==> src/rtl/bcd_countdown_timer.sv <==
// Two-digit BCD countdown timer for the traffic-light phase display.
// Loads 00-99, decrements once per prescaled tick, and flags expiry to the phase FSM.

module bcd_digit_dec (
  input  logic [3:0] d,
  input  logic       bin,
  input  logic [3:0] ld,
  output logic [3:0] q,
  output logic       bout,
  output logic [3:0] ldq
);
  assign ldq = (ld > 4'd9) ? 4'd9 : ld;

  always_comb begin
    q    = d;
    bout = 1'b0;
    if (bin) begin
      if (d == 4'd0) begin
        q    = 4'd9;
        bout = 1'b1;
      end else begin
        q = d - 4'd1;
      end
    end
  end
endmodule

module bcd_countdown_timer #(
  parameter int TICK_DIV = 50000000,
  parameter int PW       = 26
) (
  input  logic       Clock,
  input  logic       Resetn,
  input  logic       Load,
  input  logic       Start,
  input  logic       Enable,
  input  logic [3:0] LoadTens,
  input  logic [3:0] LoadOnes,
  output logic [3:0] Tens,
  output logic [3:0] Ones,
  output logic       Running,
  output logic       Zero,
  output logic       Done
);
  localparam int ND = 2;
  localparam logic [PW-1:0] TOP = PW'(TICK_DIV - 1);

  typedef enum logic [1:0] {IDLE, RUN, EXPIRED} state_t;

  state_t               state;
  logic [PW-1:0]        presc;
  logic [ND-1:0][3:0]   dig_q, dig_dec, dig_ld, ld_raw;
  logic [ND:0]          borrow;

  assign ld_raw    = {LoadTens, LoadOnes};
  assign borrow[0] = 1'b1;

  // Per-digit decrement with borrow ripple; digit 0 is the ones digit.
  genvar g;
  generate
    for (g = 0; g < ND; g++) begin : g_dig
      bcd_digit_dec u_dig (
        .d    (dig_q[g]),
        .bin  (borrow[g]),
        .ld   (ld_raw[g]),
        .q    (dig_dec[g]),
        .bout (borrow[g+1]),
        .ldq  (dig_ld[g])
      );
    end
  endgenerate

  assign Tens = dig_q[1];
  assign Ones = dig_q[0];

  always_ff @(posedge Clock or negedge Resetn) begin
    if (!Resetn) begin
      state   <= IDLE;
      dig_q   <= '0;
      presc   <= '0;
      Running <= 1'b0;
      Zero    <= 1'b0;
      Done    <= 1'b0;
    end else begin
      Done <= 1'b0;
      if (Load) begin
        dig_q   <= dig_ld;
        presc   <= '0;
        Zero    <= 1'b0;
        state   <= Start ? RUN : IDLE;
        Running <= Start;
      end else if (Start && state == IDLE) begin
        presc <= '0;
        if (dig_q != '0) begin
          state   <= RUN;
          Running <= 1'b1;
        end else begin
          state <= EXPIRED;
          Zero  <= 1'b1;
          Done  <= 1'b1;
        end
      end else if (state == RUN && Enable) begin
        if (presc == TOP) begin
          presc <= '0;
          // A borrow out of the tens digit means we were already at 00: expire
          // rather than wrap to 99.
          if (dig_dec == '0 || borrow[ND]) begin
            dig_q   <= '0;
            state   <= EXPIRED;
            Running <= 1'b0;
            Zero    <= 1'b1;
            Done    <= 1'b1;
          end else begin
            dig_q <= dig_dec;
          end
        end else begin
          presc <= presc + PW'(1);
        end
      end
    end
  end
endmodule
==> config.mk <==
export PLATFORM = ihp-sg13g2
export DESIGN_NAME = bcd_countdown_timer
export DESIGN_NICKNAME = d
export VERILOG_FILES = /design/src/rtl/bcd_countdown_timer.sv
export SDC_FILE = /design/constraint.sdc
export NUM_CORES = 1
export LEC_CHECK = 0
export BUFFER_PORTS_ARGS = -buffer_cell sg13g2_buf_2
export CORE_MARGIN = 20
export CORE_UTILIZATION = 45
export DETAILED_ROUTE_END_ITERATION = 10
export SYNTH_ARGS = -nofsm -noshare
export SYNTH_HDL_FRONTEND = slang
export SYNTH_SLANG_ARGS = --single-unit
export TNS_END_PERCENT = 5
==> constraint.sdc <==
create_clock -name Clock -period 1.75 [get_ports Clock]
set_clock_uncertainty 0.2 [all_clocks]
set_input_delay 0.175 -clock Clock [delete_from_list [all_inputs] [get_ports Clock]]
set_output_delay 0.175 -clock Clock [all_outputs]
set_load 0.05 [all_outputs]
==> metrics, run 1 <==
Ports 24; Starting Density between 40 and 50%; largest net degree at the start of global routing 9; family with the most delay on the worst path simple AND/OR/NAND/NOR gates; Worst setup SP type register; DR pass1 iterations 4; Commonest cells post-synth 39 x dfrbpq_1, 33 x nor2_1, 28 x nand3_1; Synth cell types 33; layer with the highest usage Metal2; Port Buf Inserts 23; all-layer global routing usage under 10%; Fin Setup TNS 0 ns; Final period util 89.57%; final setup vio count 0; Syn Area/Cell around 15 um2; critical path class register to register; Synth area leaders dfrbpq_1 45%, nand3_1 6.0%, nand4_1 5.9%, nor2_1 5.7%, xor2_1 4.1%; clock root buffer buf_4; GRT overflow 0; register bit total from synthesis 39; # fillers about 500; Clock transition at path regs 0.04 ns; WP data required 1.66 ns; Die W between 100 and 150 um; CTS Sinks 39; RSZ-0062 raised after global routing no; H-tree depth 3; endpoint class of the critical path register; routed len/inst ~23 um; core area around 0.0088 mm2; synth-to-layout area growth 16.35%; vias per cell 6.446; # rows 24; vias in the first global route 2178; GR Util Metal3 between 10% and 20%; Final Hold Viols 0; clock latency on the worst-skew pair around 0.23 ns; Post-Syn Instances 278; DIE AREA ~0.019 mm2; DP Area 0.004547 mm2; post-synthesis instance area 0.004228 mm2; predominant post-synthesis flop cell dfrbpq_1; DP Wirelength between 6 and 7 mm; Initial DRC Count just over 90; first-pass GRT wire length around 13 mm; Leak about 260 nW; Critical Path Max Stage Delay 0.23 ns; Buf/Inv on CP 2; CTS tree built; Syn Nets roughly 290; fmax 637.9 MHz; DIE HEIGHT between 100 and 150 um; final core area utilization 56.20%; Ys Warns 1; reg-to-reg slack, setup 0.18 ns; crit path max fanout 8; GR Util Metal4 less than 1%; final instance area a little under 0.005 mm2; critical-path cell list nand4_1, buf_1, nor3_1, nand3_1, buf_1, nand4_1, nand3_1; CTS resizes 0; Synth area leader dfrbpq_1; Layout Nets between 300 and 400; vias post-DR ~2200; share of cells above drive strength 1 11.37%; GR Util Metal2 14.54%; worst hold-check path type primary input to register; Clock Tree Buf Depth 2; TritonCTS buffer count 9; min Tclk post-route around 1.6 ns; DRC 0; Synth top area share a little under half; initial antenna violation count 0; slew margin rel. 85.36%; max-fanout violation count 0; RePlAce Congestion 0.5184; pre-CTS WS just under 0.09 ns; final wirelength 8.052 mm; Antenna diodes 0; run status finished, final reports clean; power density cells approximately 380 mW/mm2; Tightest Pin Transition between 0.3 and 0.4 ns; dpl cells between 300 and 400; # Taps 0; slowest CP cell dfrbpq_1; Max-Cap Viols 0; most frequent cell after synthesis dfrbpq_1; antenna-violating nets left 0; Final Worst Setup Slack ~0.18 ns; Max IR drop VDD 2821 uV; fin. max-slew vios 0; Seq/Total Area, Yosys about 45%; Worst EP arrival 1.47 ns; fin cells ~340
## area by class of cell
type / count / area (um2) / area share (%)
Clock inverter: 1 / 5.443 / 0.1107
Sequential cell: 39 / 1911 / 38.84
Inverter: 16 / 87.09 / 1.771
Multi-Input combinational cell: 211 / 2130 / 43.31
Clock buffer: 9 / 130.6 / 2.656
Timing Repair Buffer: 67 / 655.0 / 13.32
## power breakdown
part	switching, mW	internal [mW]
sequential	0.0315	1.25
clock	0.200	0.190
combinational	0.129	0.0820
total	0.361	1.52
## per-layer routing
| metal | routed length (um) | up-vias |
|---|---|---|
| Metal1 | - | 1158 |
| Metal2 | 4156 | 1026 |
| Metal3 | 3743 | 27 |
| Metal4 | 152 | 0 |
| Metal5 | 0 | - |
## final timing paths
check,from,endpoint,cells after the start
worst min register to register,Zero,Zero,2
worst max-delay path,presc[0],presc[19],7
max in group asynchronous,Resetn,Running,4
worst min-delay path,Enable,presc[0],4
min in group asynchronous,Resetn,presc[21],2
worst max register to register,presc[0],presc[19],7
## layout by cell type (no fill, tap or decap), types with 7 or more instances in the layout
master,count
a21oi_1,7
a22oi_1,10
and2_1,7
buf_1,30
buf_2,23
buf_4,9
dfrbpq_1,39
dlygate4sd3_1,14
inv_1,17
nand2_1,23
nand3_1,28
nand4_1,23
nor2_1,33
nor4_1,7
o21ai_1,11
xor2_1,12
## worst min-delay path, stage by stage
cell,delay (ns)
buf_2,0.07
nand3b_1,0.09
xor2_1,0.10
nor2_1,0.04
## what timing repair did
action | in CTS | in global routing
endpoints found under the hold margin | 12 | 0
setup endpoints to repair | 0 | 5
setup buffers | 0 | 1
hold buffers | 14 | 0
## stage by stage
step	power (mW)	hold WS, ns
3_3_place_gp	1.486	0.07857
2_1_floorplan	1.413	0.07057
5_1_grt	1.950	0.07950
4_1_cts	1.893	0.06028
3_5_place_dp	1.488	0.1021
6_report	1.884	0.07786
## sequential cells by signal (all words and copies together) (netlist names)
name     count
Done         1
Ones         4
Running      1
Tens         4
Zero         1
presc       26
state        2
## cells by family after synthesis
group	share of synthesized area [%]
muxes	1.717
and+or+nand+nor	36.44
buffers and inverters	4.421
xor gates and xnor gates	4.464
AOI/OAI and AO/OA	7.760
DFF	45.20
No activity file was read; power rests on OpenSTA's default activity.
==> inputs of run 2 (changes only) <==
--- a/config.mk
+++ b/config.mk
@@ -9,6 +9,7 @@
 export CORE_MARGIN = 20
 export CORE_UTILIZATION = 45
 export DETAILED_ROUTE_END_ITERATION = 10
+export MAX_ROUTING_LAYER = Metal4
 export SYNTH_ARGS = -nofsm -noshare
 export SYNTH_HDL_FRONTEND = slang
 export SYNTH_SLANG_ARGS = --single-unit
==> metrics, run 2 (same netlist as run 1, synthesis figures left out) <==
clock root buffer buf_4; Clock Power Share about a fifth; Net Sw Power approximately 0.36 mW; DR pass1 iterations 4; P_int between 1.5 and 2 mW; Antenna diodes 0; CTS Sinks 39; fin. max-slew vios 0; worst hold-check path type primary input to register; Final Worst Setup Slack around 0.18 ns; largest net degree at the start of global routing 9; Seq pwr share 68.0%; final core area utilization 56.20%; Metal3 WL post-DR ~3.7 mm; Initial DRC Count 96; # fillers 487; Max IR drop VDD between 2000 and 3000 uV; share of cells above drive strength 1 a little under an eighth; # rows 24; Final period util 89.67%; wl on Metal2 4.209 mm; H-tree depth 3; combinational power share approximately 11%; core area 0.008753 mm2; CP dominant cell by count buf_1; DIE HEIGHT about 140 um; first-pass GRT wire length between 10 and 15 mm; WP data required 1.65 ns; RePlAce Congestion 0.6444; Leak around 260 nW; Final Hold Viols 0; synth-to-layout area growth 16.35%; initial antenna violation count 0; slew margin rel. a little over four fifths; vias per cell about 6.4; max-fanout violation count 0; max FFs per register 26; TritonCTS buffer count 9; GRT overflow 0; Port Buf Inserts 23; final wirelength roughly 8.1 mm; critical path class register to register; clock latency on the worst-skew pair about 0.23 ns; critical-path cell list nand4_1, buf_1, nor3_1, nand3_1, buf_1, nand3b_1, a22oi_1; fmax between 600 and 700 MHz; final setup vio count 0; all-layer global routing usage 8.365%; run status finished, final reports clean; crit path max fanout 8; endpoint class of the critical path register; Ports 24; Fin Setup TNS 0 ns; vias in the first global route approximately 2200; Clock Tree Buf Depth 2; min Tclk post-route about 1.6 ns; family with the most delay on the worst path simple AND/OR/NAND/NOR gates; Worst setup SP type register; most frequent cells in the layout 39 x dfrbpq_1, 33 x nor2_1, 30 x buf_1, 28 x nand3_1; routed len/inst around 24 um; Tightest Pin Transition between 0.3 and 0.4 ns; DP Wirelength 6.132 mm; # Taps 0; Clock transition at path regs roughly 0.04 ns; Max-Cap Viols 0; Worst EP arrival 1.47 ns; antenna-violating nets left 0; vias post-DR roughly 2200; DIE AREA between 0.015 and 0.02 mm2; RSZ-0062 raised after global routing no; register name with the most flops presc; power density cells about 380 mW/mm2; Critical Path Max Stage Delay roughly 0.23 ns; CTS tree built; slowest CP cell dfrbpq_1; Layout Nets ~360; DRC 0; Metal4 Wirelength roughly 120 um; Die W between 100 and 150 um; CTS resizes 0; Buf/Inv on CP 2; Switching Share roughly a fifth; Starting Density 48.30%; pre-CTS WS approximately 0.09 ns; commonest non-fill, non-tap cell in the layout dfrbpq_1
[run 2: cell counts in the layout (fill, tap and decap cells not counted)]
No cell type changed its count.
[run 2: cell type report]
cell class / instances / area (um2) / area share [%]
Multi-Input combinational cell: 211 / 2130 / 43.31
Sequential cell: 39 / 1911 / 38.84
Timing Repair Buffer: 67 / 655.0 / 13.32
Clock buffer: 9 / 130.6 / 2.656
Inverter: 16 / 87.09 / 1.771
Clock inverter: 1 / 5.443 / 0.1107
[run 2: layer usage]
layer,global-route usage [%],share of wire (%),vias up
Metal1,-,-,1157
Metal2,14.44,52,1025
Metal3,10.06,46,24
Metal4,0.04895,1.5,0
Metal5,-,0,-
[run 2: worst paths after layout]
path                        endpoint     start  cells after the start  slack, ns
min in group asynchronous  presc[21]    Resetn                      2       0.36
hold reg to reg                 Zero      Zero                      2       0.12
setup reg to reg           presc[12]  presc[0]                      7       0.18
setup / recovery           presc[12]  presc[0]                      7       0.18
hold / removal              presc[0]    Enable                      4       0.08
max in group asynchronous    Running    Resetn                      4       0.58
[run 2: per-stage QoR]
| step | hold WS, ns | cell area (um2) | total power [mW] | cells |
|---|---|---|---|---|
| after floorplan | 0.07057 | 4228 | 1.413 | 278 |
| after global placement | 0.07857 | 4547 | 1.486 | 318 |
| after detailed placement | 0.1021 | 4547 | 1.488 | 318 |
| after CTS | 0.06028 | 4912 | 1.893 | 342 |
| after global routing | 0.07950 | 4919 | 1.950 | 343 |
| final | 0.08063 | 4919 | 1.884 | 343 |
[run 2: repair_timing]
item	4_1_cts	5_1_grt
endpoints found under the setup margin	0	5
setup buffers	0	1
hold buffers	14	0
endpoints found under the hold margin	12	0
[run 2: power groups by stage]
stage	registers (mW)	logic [mW]	clock network, mW
2_1_floorplan	1.32	0.0952	0
3_3_place_gp	1.29	0.191	0
3_5_place_dp	1.29	0.194	0
4_1_cts	1.28	0.212	0.401
5_1_grt	1.28	0.233	0.433
6_report	1.28	0.212	0.390
[run 2: worst min-delay path, stage by stage]
cell and delay [ns]:
buf_2 0.07, nand3b_1 0.09, xor2_1 0.10, nor2_1 0.04
==> inputs of run 3 (changes only) <==
--- a/config.mk
+++ b/config.mk
@@ -10,6 +10,7 @@
 export CORE_UTILIZATION = 45
 export DETAILED_ROUTE_END_ITERATION = 10
 export MAX_ROUTING_LAYER = Metal4
+export SETUP_SLACK_MARGIN = 0.3
 export SYNTH_ARGS = -nofsm -noshare
 export SYNTH_HDL_FRONTEND = slang
 export SYNTH_SLANG_ARGS = --single-unit
==> metrics, run 3 (same netlist as run 1, synthesis figures left out) <==
first-pass GRT wire length roughly 13 mm; commonest non-fill, non-tap cell in the layout buf_1; DP Wirelength a little over 6 mm; P_int 1.530 mW; slew margin rel. 86.05%; final setup vio count 0; fin. max-slew vios 0; max-fanout violation count 0; core area between 0.008 and 0.009 mm2; DR pass1 iterations 4; RePlAce Congestion 0.6444; vias post-DR around 2300; Net Sw Power 0.3600 mW; max FFs per register 26; DRC 0; routed len/inst 23.06 um; CTS Sinks 39; endpoint class of the critical path register; GRT overflow 0; DIE HEIGHT 136.9 um; RSZ-0062 raised after global routing yes; GR Util Metal4 0.07342%; CTS tree built; H-tree depth 3; slowest CP cell or4_2; clock latency on the worst-skew pair about 0.22 ns; most frequent cells in the layout 43 x buf_1, 33 x nor2_1, 29 x dfrbpq_1, 28 x nand3_1, 25 x buf_2; DIE AREA roughly 0.019 mm2; Port Buf Inserts 23; DP Area about 0.0045 mm2; largest net degree at the start of global routing 9; worst hold-check path type primary input to register; Clock Power Share 20.5%; TritonCTS buffer count 9; reg-to-reg slack, setup approximately 0.25 ns; Critical Path Max Stage Delay 0.32 ns; antenna-violating nets left 0; critical path class register to register; GR Util Metal2 approximately 15%; Die W 136.9 um; WP data required between 1.5 and 2 ns; fmax 667.3 MHz; Fin Setup TNS 0 ns; Clock transition at path regs 0.04 ns; Final period util 85.63%; crit path max fanout 5; Seq pwr share roughly 68%; GR Util Metal3 10.15%; Ports 24; register name with the most flops presc; combinational power share 11.7%; Worst EP arrival 1.40 ns; Switching Share between 10% and 20%; initial antenna violation count 0; Starting Density just under 50%; Max-Cap Viols 0; synth-to-layout area growth 20.39%; Tightest Pin Transition ~0.35 ns; vias in the first global route ~2200; # rows 24; Max IR drop VDD ~2800 uV; share of cells above drive strength 1 between 10% and 20%; final wirelength 8.278 mm; Final Hold Viols 0; Worst setup SP type register; Clock Tree Buf Depth 2; Initial DRC Count roughly 100; Leak between 200 and 300 nW; power density cells approximately 370 mW/mm2; all-layer global routing usage ~8.5%; critical-path cell list nand4_1, or4_2, nor3_2, a22oi_1, buf_1, nor2_1; layer with the highest usage Metal2; clock root buffer buf_4; run status finished, final reports clean; final instance area 0.005089 mm2; min Tclk post-route roughly 1.5 ns; Antenna diodes 0; vias per cell 6.354; Layout Nets 373; # Taps 0
## run 3: cell count changes in the layout (fill, tap and decap cells not counted), sizes merged
| cell | before | now |
|---|---|---|
| buf | 62 | 78 |
## run 3: worst paths after layout
path | start | to | cells past startpoint
max | presc[21] | Done | 6
min | Start | state[0] | 3
max reg2reg | presc[21] | Done | 6
min reg2reg | Running | Running | 2
max in group asynchronous | Resetn | Running | 4
min in group asynchronous | Resetn | presc[21] | 2
## run 3: area by class of cell
| type | instances | area (um2) |
|---|---|---|
| Multi-Input combinational cell | 211 | 2156 |
| Sequential cell | 39 | 1929 |
| Clock buffer | 9 | 130.6 |
| Clock inverter | 1 | 5.443 |
| Fill cell | 477 | 3663 |
| Inverter | 16 | 87.09 |
| Timing Repair Buffer | 83 | 782.0 |
## run 3: worst max-delay path: cells and delay by family, from the launching register on
family / cells / cell delay, ns
flops: 1 / 0.19
compound gates: 1 / 0.17
simple gates: 4 / 0.72
buf+inv: 1 / 0.11
## run 3: power groups by stage
stage,registers (mW),clock network [mW],logic [mW]
finish,1.28,0.387,0.221
global route,1.29,0.433,0.243
CTS,1.28,0.401,0.220
detailed placement,1.29,0,0.194
global placement,1.29,0,0.191
floorplan,1.32,0,0.0952
## run 3: what timing repair did
| action | in CTS | in global routing |
|---|---|---|
| pin swaps | 10 | 4 |
| hold buffers | 14 | 0 |
| setup buffers | 15 | 2 |
| resized for setup | 12 | 2 |
| endpoints found under the setup margin | 31 | 31 |
| endpoints found under the hold margin | 12 | 0 |
## run 3: metrics by stage
stage | util (%) | cells | hold slack (ns) | setup slack, ns | power (mW)
floorplan | - | 278 | 0.07057 | 0.3120 | 1.413
global placement | 51.95 | 318 | 0.07857 | 0.1152 | 1.486
detailed placement | 51.95 | 318 | 0.1021 | 0.08939 | 1.488
CTS | 57.75 | 357 | 0.00008921 | 0.2482 | 1.902
global route | 58.15 | 359 | 0.03210 | 0.1503 | 1.961
finish | 58.15 | 359 | 0.01999 | 0.2514 | 1.890
## run 3: per-layer routing
layer / share of wire, % / vias up / routed length (um)
Metal1: - / 1189 / -
Metal2: 52 / 1052 / 4317
Metal3: 46 / 40 / 3797
Metal4: 2.0 / 0 / 164
Metal5: 0 / - / 0
